File: config.mk
export PLATFORM = asap7
export DESIGN_NAME = registro_resultado_alu
export DESIGN_NICKNAME = d
export VERILOG_FILES = /design/src/rtl/registro_resultado_alu.sv
export SDC_FILE = /design/constraint.sdc
export NUM_CORES = 1
export LEC_CHECK = 0
export BUFFER_PORTS_ARGS = -buffer_cell BUFx2_ASAP7_75t_R
export CAP_MARGIN = 20
export CORE_MARGIN = 1.5
export CORE_UTILIZATION = 55
export CORNER = BC
export DETAILED_ROUTE_END_ITERATION = 8
export PLACE_DENSITY = 0.81
export SLEW_MARGIN = 25
export SYNTH_ARGS = -nofsm -noshare
export SYNTH_HDL_FRONTEND = slang
export SYNTH_SLANG_ARGS = --single-unit
File: constraint.sdc
# times in ps, capacitances in fF
create_clock -name clk -period 360 [get_ports clk]
set_input_delay 36 -clock clk [delete_from_list [all_inputs] [get_ports clk]]
set_output_delay 36 -clock clk [all_outputs]
set_load 1 [all_outputs]
File: src/rtl/registro_resultado_alu.sv
// registro_resultado_alu: captures one ALU unit's result and flags on load and
// shows them on two multiplexed active-low 7-segment digits (sign + value).
module registro_resultado_alu #(
    parameter int WIDTH       = 4,
    parameter int REFRESH_DIV = 50000
) (
    input  logic             clk,
    input  logic             rst,
    input  logic             sel_op,
    input  logic             load,
    input  logic [WIDTH-1:0] y_mul,
    input  logic [3:0]       flags_mul,
    input  logic [WIDTH-1:0] y_res,
    input  logic [3:0]       flags_res,
    output logic [WIDTH-1:0] y_q,
    output logic [3:0]       flags_q,
    output logic             op_q,
    output logic             valido,
    output logic [6:0]       seg,
    output logic [1:0]       an
);
    localparam int CW = $clog2(REFRESH_DIV);
    localparam logic [6:0] GLYPH [16] = '{
        7'b1000000, 7'b1111001, 7'b0100100, 7'b0110000,
        7'b0011001, 7'b0010010, 7'b0000010, 7'b1111000,
        7'b0000000, 7'b0010000, 7'b0001000, 7'b0000011,
        7'b1000110, 7'b0100001, 7'b0000110, 7'b0001110
    };
    logic [CW-1:0]    cnt;
    logic             dig;
    logic             wrap;
    logic             neg;
    logic [WIDTH-1:0] mag;
    assign wrap = cnt == CW'(REFRESH_DIV - 1);
    always_ff @(posedge clk) begin
        if (rst) begin
            y_q     <= '0;
            flags_q <= '0;
            op_q    <= 1'b0;
            valido  <= 1'b0;
            cnt     <= '0;
            dig     <= 1'b0;
        end else begin
            if (load) begin
                y_q     <= sel_op ? y_res : y_mul;
                flags_q <= sel_op ? flags_res : flags_mul;
                op_q    <= sel_op;
                valido  <= 1'b1;
            end
            cnt <= wrap ? '0 : cnt + CW'(1);
            dig <= wrap ? ~dig : dig;
        end
    end
    // Only a restador result with N set is displayed as sign + magnitude.
    always_comb begin
        neg = op_q & flags_q[2];
        mag = neg ? -y_q : y_q;
        an  = dig ? 2'b01 : 2'b10;
        seg = dig ? (neg ? 7'b0111111 : 7'b1111111) : GLYPH[mag];
    end
endmodule
==> results of run 1 <==
==> how the worst max path moves through the flow <==
stage            from       to  slack [ps]  depth (start not counted)
2_1_floorplan  cnt[0]  cnt[15]         160                          6
3_3_place_gp   y_q[3]   seg[6]         124                          6
6_report       y_q[3]   seg[6]          73                          6
5_1_grt        y_q[3]   seg[6]          65                          6
3_5_place_dp   y_q[3]   seg[6]         123                          6
4_1_cts        y_q[3]   seg[6]          76                          6
==> area by class of cell <==
type | instances | area (µm²) | area share
inverters | 27 | 1.18 | 0.0420
well taps | 48 | 1.40 | 0.0498
clock inverters | 1 | 0.117 | 0.00415
clock buffers | 3 | 0.219 | 0.00778
repair buffers | 38 | 2.77 | 0.0985
multi-input cells | 135 | 14.6 | 0.518
flip-flops and latches | 27 | 7.87 | 0.280
==> layer usage <==
metal | up-vias | wire length (µm)
M4 | 13 | 51
M3 | 120 | 183
M6 | 0 | 0
M7 | - | 0
M1 | 753 | -
M2 | 965 | 176
M5 | 0 | 12
==> kinds of logic after synthesis <==
kind of cell | share of synthesized area
xor+xnor | 0.0585
buf+inv | 0.100
compound gates | 0.224
flops | 0.316
simple gates | 0.291
fa+ha+maj | 0.0105
==> power groups by stage <==
stage	sequential, W	combinational, W	clock, W
final	0.000127	0.0000554	0.0000531
after global placement	0.000131	0.0000554	0
after detailed placement	0.000131	0.0000557	0
after global routing	0.000127	0.0000583	0.0000570
after floorplan	0.000125	0.0000483	0
after CTS	0.000126	0.0000559	0.0000537
==> state kept, by name (all words and copies together), names as in the netlist <==
register,count
cnt,16
dig,1
flags_q,4
op_q,1
valido,1
y_q,4
==> through the flow <==
stage	total power, W	setup slack, ps	instances
4_1_cts	0.000236	75.6	279
2_1_floorplan	0.000173	160	206
5_1_grt	0.000243	65.5	279
6_report	0.000235	73.1	279
3_3_place_gp	0.000186	124	275
3_5_place_dp	0.000186	123	275
==> worst max-delay path: cells and delay by family (launching register included) <==
kind	cells	cell delay, ps
and+or+nand+nor	1	20
AOI/OAI and AO/OA	3	53
buffers and inverters	2	53
DFF	1	81
==> placed cells by master, fill, tap and decap left out, drive strengths merged <==
master  netlist  final
DFFHQN       27     27
NOR2          3      3
AND4          6      6
OR3           9      9
OA21          1      1
OR5           1      1
INV          27     28
BUF          17     41
NAND2        24     24
AO22          1      1
OR2           6      6
AO21         12     12
AND3         20     20
OR4           3      3
AOI211        8      8
OA211        13     13
AO221         3      3
XNOR2         4      4
OAI21         5      5
AND2          6      6
XOR2          5      5
MAJ           2      2
AO32          3      3
==> out/qor.csv, run 1 <==
stage,metric,value,unit
global_routing,grt M2 use,0.127,
floorplan,Initial Utilization,0.574,
synthesis,Mapped Cells,206,
setup_path,worst r2r dst,cnt[15],
clocking,CTS buffer count,3,
timing,Final Hold Fails,0,
global_routing,M3 GRT Util,0.0980,
worst_hold_path,worst min path class,in2reg,
worst_hold_path,number of cells on the worst hold path,2,
synthesis,share of the synthesized area in the top cell type,0.316,
final_layout,area grow syn2layout,12.8,%
power_and_ir_drop,Clock Power Share,0.226,
power_and_ir_drop,Max VDD drop,2.35,mV
floorplan,# IOs,39,
setup_path,worst reg2reg setup slack,145,ps
clocking,Post-CTS Setup Bufs,0,
timing,Slew Limit Fails,0,
placement,placed inst area,27.8,µm²
synthesis,main area contributors after synthesis,"DFFHQNx1, NAND2x1, AND3x1, OA211x2, AOI211x1",
timing,hold slack,17.7,ps
clocking,Clock Sinks,27,
synthesis,mapped cell area,24.9,µm²
final_layout,Fillers,234,
synthesis,largest area contributor in the netlist,DFFHQNx1,
clocking,Clock Path Buffers,2,
setup_path,Crit Path Class,reg2out,
floorplan,Die Width,9.73,µm
setup_path,CP Capture Type,output pin,
setup_path,RR Startpoint,cnt[0],
power_and_ir_drop,register share of total power,0.538,
drt,DRC Markers,0,
final_layout,final instance area,28.1,µm²
drt,Antenna Nets Post-Route,0,
setup_path,crit-path max cell delay,81,ps
global_routing,GRT overflow,0,
power_and_ir_drop,Sw Pwr,0.0000707,W
synthesis,Ys Warns,1,
final_layout,Post-layout nets,252,
timing,endpoints failing setup,0,
final_layout,n_diodes,0,
synthesis,post-synth net total,226,
synthesis,Post-synth top flop,DFFHQNx1,
global_routing,pin count of the biggest net entering global routing,19,
clocking,H-tree Lvls,1,
clocking,root buffer cell,BUFx2,
setup_path,crit-path max FO,17,
power_and_ir_drop,Int Power,0.000164,W
global_routing,first-pass GRT wire length,727,µm
setup_path,CP Launch Type,register,
timing,clock skew,6.29,ps
timing,slew margin rel.,0.685,
setup_path,CP max-delay cell,DFFHQNx1,
global_routing,"Most Used Layer, Global Route",M2,
run,Max Cap Violations,0,
floorplan,core area,43.4,µm²
clocking,Worst-path clk slew,39,ps
timing,setup tns final,0,ps
clocking,Post-CTS Hold Fix Bufs,0,
setup_path,CP most frequent cell,AO21x1,
timing,Final period util,0.797,
floorplan,row cnt,24,
final_layout,fraction of layout cells with a size suffix above 1,0.359,
worst_hold_path,hold path start,load,
final_layout,Final Core Density,0.648,
placement,routability-driven placement congestion ratio,0.507,
worst_hold_path,WHS Endpoint,valido,
power_and_ir_drop,combinational share of power,0.236,
placement,port buffer count,38,
setup_path,R2R cell count,5,
timing,"Min Clock Period, post-route",287,ps
drt,DR WL/cell,1.52,µm
synthesis,synth unique cells,30,
power_and_ir_drop,P_leak,16.9,nW
floorplan,Die Span Y,9.73,µm
setup_path,Critical Path AT,251,ps
global_routing,GR Util M4,0.0298,
setup_path,Worst EP required,324,ps
clocking,worst skew pair latency,42,ps
setup_path,CP cell instances,INVx1 > AND3x1 > AO21x1 > AO32x1 > AO21x1 > BUFx2,
synthesis,synth cell count leaders,"DFFHQNx1, INVx1, NAND2x1",
synthesis,Async SR Flop Fraction,0,
global_routing,number of global-route vias before repair,1659,
drt,Iteration-0 DRC Markers,11,
timing,actual slew at the worst max-slew pin,101,ps
drt,Post-Route WL,425,µm
timing,unrepaired setup endpoints after global routing,false,
global_routing,GR Util All Layers,0.0551,
drt,detailed-route via count,1851,
floorplan,area of the die,94.7,µm²
power_and_ir_drop,switch share,0.301,
synthesis,sequential fraction of the synthesis area,0.316,
drt,DR vias/cell,6.63,
placement,DP Wirelength,320,µm
synthesis,synthesized area per cell,0.121,µm²
drt,drt first pass iters,4,
synthesis,number of synthesized register bits,27,
power_and_ir_drop,pwr/cell area,8360,mW/mm²
timing,highest clock rate,3490,MHz
clocking,PostCTS Resize Cnt,0,
clocking,CTS tree,done,
run_status,status,finished clean,
Power figures use the tool's default switching activity.
==> inputs of run 2 (changes only) <==
- CORE_UTILIZATION: 55 -> 50
- PLACE_DENSITY: 0.81 -> 0.77
- clock period: 360 -> 250 ps (I/O delays scaled with it)
==> run 2 against run 1 <==
Compared with the run above: clock-buffer cell count grew 1; die area rose by 6.9%; combinational power grew 58%; non-clock buffer count up 4; clock power rose by 73%; worst setup slack lost 64 ps; utilization fell by 4.3 points; worst hold slack lost 9.3 ps; critical path type unchanged; critical endpoint is now seg[0]; largest cell class unchanged.
==> out/qor.csv, run 2 (synthesis results as in run 1) <==
stage,metric,value,unit,change
global_routing,GR Util All Layers,0.0548,,-0.000354
global_routing,pin count of the biggest net entering global routing,18,,-1
final_layout,area grow syn2layout,15.0,%,
clocking,Clock Path Buffers,2,,unchanged
drt,WL M3,186,µm,+1.6%
power_and_ir_drop,register share of total power,0.497,,-0.041
timing,Final period util,0.963,,
setup_path,Crit Path Class,reg2out,,
drt,DR vias/cell,6.34,,-4.4%
timing,actual slew at the worst max-slew pin,68.4,ps,-32.5 ps
placement,routability-driven placement congestion ratio,0.535,,+5.5%
drt,Post-Route WL,435,µm,+2.4%
setup_path,Critical Path AT,216,ps,-35 ps
final_layout,area of the multi-input gates,14.6,µm²,unchanged
drt,drt first pass iters,3,,-1
setup_path,Worst EP required,225,ps,-99 ps
timing,endpoints failing setup,0,,unchanged
timing,setup tns final,0,ps,unchanged
final_layout,Top reg by flops,cnt,,
floorplan,row cnt,25,,+4.2%
final_layout,fraction of layout cells with a size suffix above 1,0.374,,+0.0152
power_and_ir_drop,Max VDD drop,2.99,mV,+27%
drt,Iteration-0 DRC Markers,57,,+46
final_layout,Largest register FFs,16,,unchanged
drt,M4 routed WL,40,µm,-22%
final_layout,n_diodes,0,,unchanged
power_and_ir_drop,Sw Pwr,0.0000950,W,+34%
timing,unrepaired setup endpoints after global routing,false,,
global_routing,number of global-route vias before repair,1684,,+1.5%
setup_path,CP cell instances,BUFx3 > XOR2x2 > XNOR2x2 > AO21x1 > AO221x1 > BUFx2,,
floorplan,Initial Utilization,0.526,,-0.0484
drt,detailed-route via count,1808,,-2.3%
placement,DP Wirelength,335,µm,+4.8%
power_and_ir_drop,pwr/cell area,12400,mW/mm²,+48%
drt,DR WL/cell,1.53,µm,+0.20%
final_layout,biggest regs,"cnt x16, flags_q x4, y_q x4",,
power_and_ir_drop,switch share,0.267,,-0.0339
floorplan,# IOs,39,,unchanged
floorplan,area of the die,101,µm²,+6.9%
timing,clock skew,1.77,ps,-4.53 ps
global_routing,first-pass GRT wire length,752,µm,+3.4%
power_and_ir_drop,combinational share of power,0.246,,+0.010
final_layout,"commonest non-fill, non-tap cell in the layout",BUFx2,,
placement,port buffer count,38,,unchanged
floorplan,core area,47.4,µm²,+9.2%
clocking,worst skew pair latency,36,ps,-5 ps
clocking,CTS buffer count,3,,unchanged
drt,M2 WL,189,µm,+7.4%
run,Max Cap Violations,0,,unchanged
worst_hold_path,worst min path class,in2reg,,
global_routing,GRT overflow,0,,unchanged
power_and_ir_drop,Int Power,0.000261,W,+59%
final_layout,register area,7.89,µm²,+0.19%
setup_path,CP max-delay cell,DFFHQNx1,,
final_layout,Post-layout nets,256,,+1.6%
final_layout,most frequent cells in the layout,"BUFx2, INVx1, DFFHQNx1",,
timing,hold slack,8.37,ps,-9.35 ps
setup_path,Crit path max-delay family,XOR/XNOR gates,,
setup_path,CP Launch Type,register,,
final_layout,final instance area,28.6,µm²,+1.9%
setup_path,crit-path max FO,15,,-2
run_status,status,finished clean,,
drt,top routing layer in use,M5,,
power_and_ir_drop,Clock Power Share,0.257,,+0.031
drt,DRC Markers,0,,unchanged
clocking,H-tree Lvls,1,,unchanged
power_and_ir_drop,total power,0.000356,W,+51%
timing,Final Hold Fails,0,,unchanged
clocking,Clock Sinks,27,,unchanged
clocking,root buffer cell,BUFx2,,
timing,"Min Clock Period, post-route",241,ps,
clocking,Worst-path clk slew,31,ps,-8 ps
floorplan,Die Width,10.1,µm,+3.4%
drt,Antenna Nets Post-Route,0,,unchanged
clocking,CTS tree,done,,
timing,highest clock rate,4150,MHz,
setup_path,crit-path max cell delay,49,ps,-32 ps
placement,placed inst area,28.2,µm²,+1.5%
setup_path,Buf/Inv on CP,2,,unchanged
timing,slew margin rel.,0.786,,+0.102
final_layout,Fillers,258,,+10%
power_and_ir_drop,P_leak,17.4,nW,+3.4%
setup_path,CP Capture Type,output pin,,
floorplan,Die Span Y,10.1,µm,+3.4%
timing,Slew Limit Fails,0,,unchanged
[run 2: changes by cell type in the layout (fill, tap and decap cells not counted)]
| cell | previous run | this run |
|---|---|---|
| BUFx3 | 0 | 4 |
| BUFx12 | 0 | 1 |
| DFFHQNx1 | 27 | 26 |
| DFFHQNx2 | 0 | 1 |
| INVx6 | 1 | 0 |
[run 2: layout make-up]
cell class,instances,share of cell area
multi-input combinational,135,0.508
clock buffer,4,0.0158
tap,50,0.0509
inverter,27,0.0412
timing repair buffer,42,0.109
sequential,27,0.275
[run 2: repair_timing]
| action | CTS | global route |
|---|---|---|
| resized for setup | 0 | 1 |
| setup buffers | 0 | 0 |
| endpoints found under the setup margin | 0 | 1 |
| hold buffers | 0 | 0 |
[run 2: metrics by stage]
step / instances / setup WS [ps] / utilization
after floorplan: 206 / 50.3 / -
after global placement: 281 / 39.5 / 0.595
after detailed placement: 281 / 37.4 / 0.595
after CTS: 285 / 8.44 / 0.604
after global routing: 285 / 0.362 / 0.605
final: 285 / 9.28 / 0.605
[run 2: worst reg2reg max path, delay by kind of cell (launching register included)]
kind	cells	stage delay (ps)
XOR/XNOR	1	12
AND/OR/NAND/NOR	4	141
flip-flops	1	53
[run 2: power by group through the flow]
stage / clock (W) / sequential (W) / combinational, W
final: 0.0000916 / 0.000177 / 0.0000874
after global routing: 0.0000972 / 0.000177 / 0.0000921
after global placement: 0 / 0.000183 / 0.0000876
after detailed placement: 0 / 0.000183 / 0.0000879
after floorplan: 0 / 0.000179 / 0.0000696
after CTS: 0.0000930 / 0.000177 / 0.0000881
[run 2: path summary, 6_finish.rpt]
| check | to | slack (ps) | depth (start not counted) | from |
|---|---|---|---|---|
| worst max-delay path | seg[0] | 9 | 6 | y_q[3] |
| worst min-delay path | flags_q[0] | 8 | 2 | rst |
| worst min register to register | flags_q[0] | 43 | 1 | flags_q[0] |
| worst max register to register | cnt[15] | 38 | 5 | cnt[0] |
[run 2: per-layer routing]
metal  vias up  GRT usage
M1         762          -
M3          89     0.0965
M2         941      0.130
M7           -          0
M4          16     0.0230
M5           0     0.0183
M6           0          0
==> inputs of run 3 (changes only) <==
- CORE_UTILIZATION: 50 -> 55
- PLACE_DENSITY: 0.77 -> unset
- PLACE_DENSITY_LB_ADDON: unset -> 0.3
- SETUP_SLACK_MARGIN: unset -> 2.0
- clock period: 250 -> 270 ps (I/O delays scaled with it)
==> run 3 against run 2 <==
Compared with the run above: worst hold slack worse by 0.90 ps; clock-buffer cell count down 1; via count up 0.39%; clock skew up 2.5 ps; highest routed layer unchanged; wire length down 3.0%; final cell count down 0.70%; sequential power down 8%; combinational power down 7.1%.
==> out/qor.csv, run 3 (synthesis results as in run 1) <==
stage,metric,value,unit,change
setup_path,Worst EP required,243,ps,+18 ps
worst_hold_path,worst min path class,in2reg,,
timing,setup tns final,0,ps,unchanged
global_routing,GR Util All Layers,0.0552,,+0.000423
drt,detailed-route via count,1815,,+0.39%
setup_path,Critical Path Start,flags_q[2],,
setup_path,Critical Path AT,214,ps,-2 ps
global_routing,GRT overflow,0,,unchanged
run,Max Cap Violations,0,,unchanged
drt,DR vias/cell,6.41,,+1.1%
timing,highest clock rate,4150,MHz,
drt,M2 WL,176,µm,-6.9%
power_and_ir_drop,Max VDD drop,2.65,mV,-11%
final_layout,most frequent cells in the layout,"BUFx2, INVx1, DFFHQNx1",,
clocking,Post-CTS Hold Fix Bufs,0,,unchanged
power_and_ir_drop,register share of total power,0.518,,+0.021
final_layout,"commonest non-fill, non-tap cell in the layout",BUFx2,,
final_layout,Final Core Density,0.656,,+0.0513
final_layout,biggest regs,"cnt x16, flags_q x4, y_q x4",,
timing,slew margin rel.,0.795,,+0.00883
drt,drt first pass iters,4,,+1
placement,DP Wirelength,324,µm,-3.5%
floorplan,Die Width,9.73,µm,-3.3%
timing,Slew Limit Fails,0,,unchanged
final_layout,Post-layout nets,256,,unchanged
setup_path,CP Capture Type,output pin,,
power_and_ir_drop,switch share,0.300,,+0.0328
clocking,Post-CTS Setup Bufs,0,,unchanged
final_layout,area of the multi-input gates,14.6,µm²,unchanged
setup_path,CP Launch Type,register,,
setup_path,R2R cell count,5,,unchanged
drt,M4 routed WL,56,µm,+40%
run_status,status,finished clean,,
clocking,root buffer cell,BUFx2,,
floorplan,row cnt,24,,-4.0%
timing,Final Hold Fails,0,,unchanged
placement,port buffer count,38,,unchanged
timing,endpoints failing setup,0,,unchanged
timing,Final period util,0.893,,
clocking,Worst-path clk slew,36,ps,+5 ps
final_layout,Top reg by flops,cnt,,
final_layout,n_diodes,0,,unchanged
global_routing,first-pass GRT wire length,725,µm,-3.6%
clocking,Clock Sinks,27,,unchanged
final_layout,fraction of layout cells with a size suffix above 1,0.370,,-0.00426
clocking,Clock Path Buffers,2,,unchanged
final_layout,area grow syn2layout,14.2,%,
clocking,CTS buffer count,3,,unchanged
global_routing,pin count of the biggest net entering global routing,18,,unchanged
timing,"Min Clock Period, post-route",241,ps,
drt,WL M3,171,µm,-8.1%
timing,unrepaired setup endpoints after global routing,false,,
setup_path,Crit Path Class,reg2out,,
drt,Antenna Nets Post-Route,0,,unchanged
setup_path,RR Startpoint,cnt[0],,
power_and_ir_drop,Clock Power Share,0.224,,-0.033
clocking,H-tree Lvls,1,,unchanged
drt,DRC Markers,0,,unchanged
power_and_ir_drop,combinational share of power,0.258,,+0.012
floorplan,Die Span Y,9.73,µm,-3.3%
clocking,PostCTS Resize Cnt,0,,unchanged
final_layout,Largest register FFs,16,,unchanged
timing,clock skew,4.25,ps,+2.48 ps
setup_path,crit-path max FO,11,,-4
timing,actual slew at the worst max-slew pin,65.6,ps,-2.82 ps
drt,Post-Route WL,422,µm,-3.0%
clocking,CTS tree,done,,
floorplan,core area,43.4,µm²,-8.4%
clocking,worst skew pair latency,40,ps,+4 ps
floorplan,# IOs,39,,unchanged
power_and_ir_drop,pwr/cell area,11100,mW/mm²,-11%
final_layout,register area,7.87,µm²,-0.18%
power_and_ir_drop,P_leak,17.3,nW,-0.98%
setup_path,worst setup path end,seg[6],,
power_and_ir_drop,Int Power,0.000220,W,-16%
power_and_ir_drop,Sw Pwr,0.0000943,W,-0.68%
placement,routability-driven placement congestion ratio,0.509,,-4.9%
setup_path,worst reg2reg setup slack,57,ps,+19 ps
global_routing,number of global-route vias before repair,1644,,-2.4%
drt,Iteration-0 DRC Markers,63,,+11%
floorplan,Initial Utilization,0.574,,+0.0484
floorplan,area of the die,94.7,µm²,-6.4%
drt,DR WL/cell,1.49,µm,-2.3%
setup_path,worst r2r dst,cnt[15],,
final_layout,Fillers,249,,-3.5%
[run 3: power by group through the flow]
stage / clock, W / sequential, W / combinational, W
floorplan: 0 / 0.000166 / 0.0000644
global route: 0.0000766 / 0.000164 / 0.0000855
finish: 0.0000703 / 0.000163 / 0.0000812
CTS: 0.0000712 / 0.000163 / 0.0000819
global placement: 0 / 0.000168 / 0.0000813
detailed placement: 0 / 0.000169 / 0.0000818
[run 3: worst min-delay path by stage]
stage,slack [ps],to,from,depth (start not counted)
final,7,flags_q[0],rst,2
after global routing,6,valido,load,2
after CTS,8,flags_q[0],rst,2
after detailed placement,41,flags_q[3],flags_q[3],1
after global placement,42,flags_q[1],flags_q[1],1
after floorplan,40,flags_q[0],flags_q[0],1
[run 3: metrics by stage]
step | hold WS [ps] | instances | setup slack, ps | power, W | area, µm²
final | 7.47 | 283 | 28.9 | 0.000315 | 28.5
after global routing | 6.17 | 283 | 18.9 | 0.000326 | 28.5
after CTS | 7.54 | 283 | 29.1 | 0.000316 | 28.5
after detailed placement | 41.1 | 279 | 56.5 | 0.000250 | 28.1
after global placement | 42.0 | 279 | 58.3 | 0.000250 | 28.1
after floorplan | 40.2 | 206 | 70.3 | 0.000230 | 24.9
[run 3: worst max-delay path: stages, from the launching register on]
cell and delay [ps]:
DFFHQNx1 53, NOR2x1 33, AND3x1 22, AO21x1 15, AO32x1 22, AO21x1 16, BUFx2 14
[run 3: area by class of cell]
| cell class | count | share of cell area |
|---|---|---|
| tap | 48 | 0.0492 |
| timing repair buffer | 42 | 0.110 |
| sequential | 27 | 0.277 |
| clock buffer | 3 | 0.00768 |
| multi-input combinational | 135 | 0.511 |
| clock inverter | 1 | 0.00410 |
| inverter | 27 | 0.0415 |
[run 3: routing by layer]
metal / GRT usage / up-vias / part of all wire
M1: - / 762 / -
M2: 0.128 / 929 / 0.42
M3: 0.0900 / 108 / 0.41
M4: 0.0327 / 16 / 0.13
M5: 0.0208 / 0 / 0.040
M6: 0 / 0 / 0
M7: 0 / - / 0
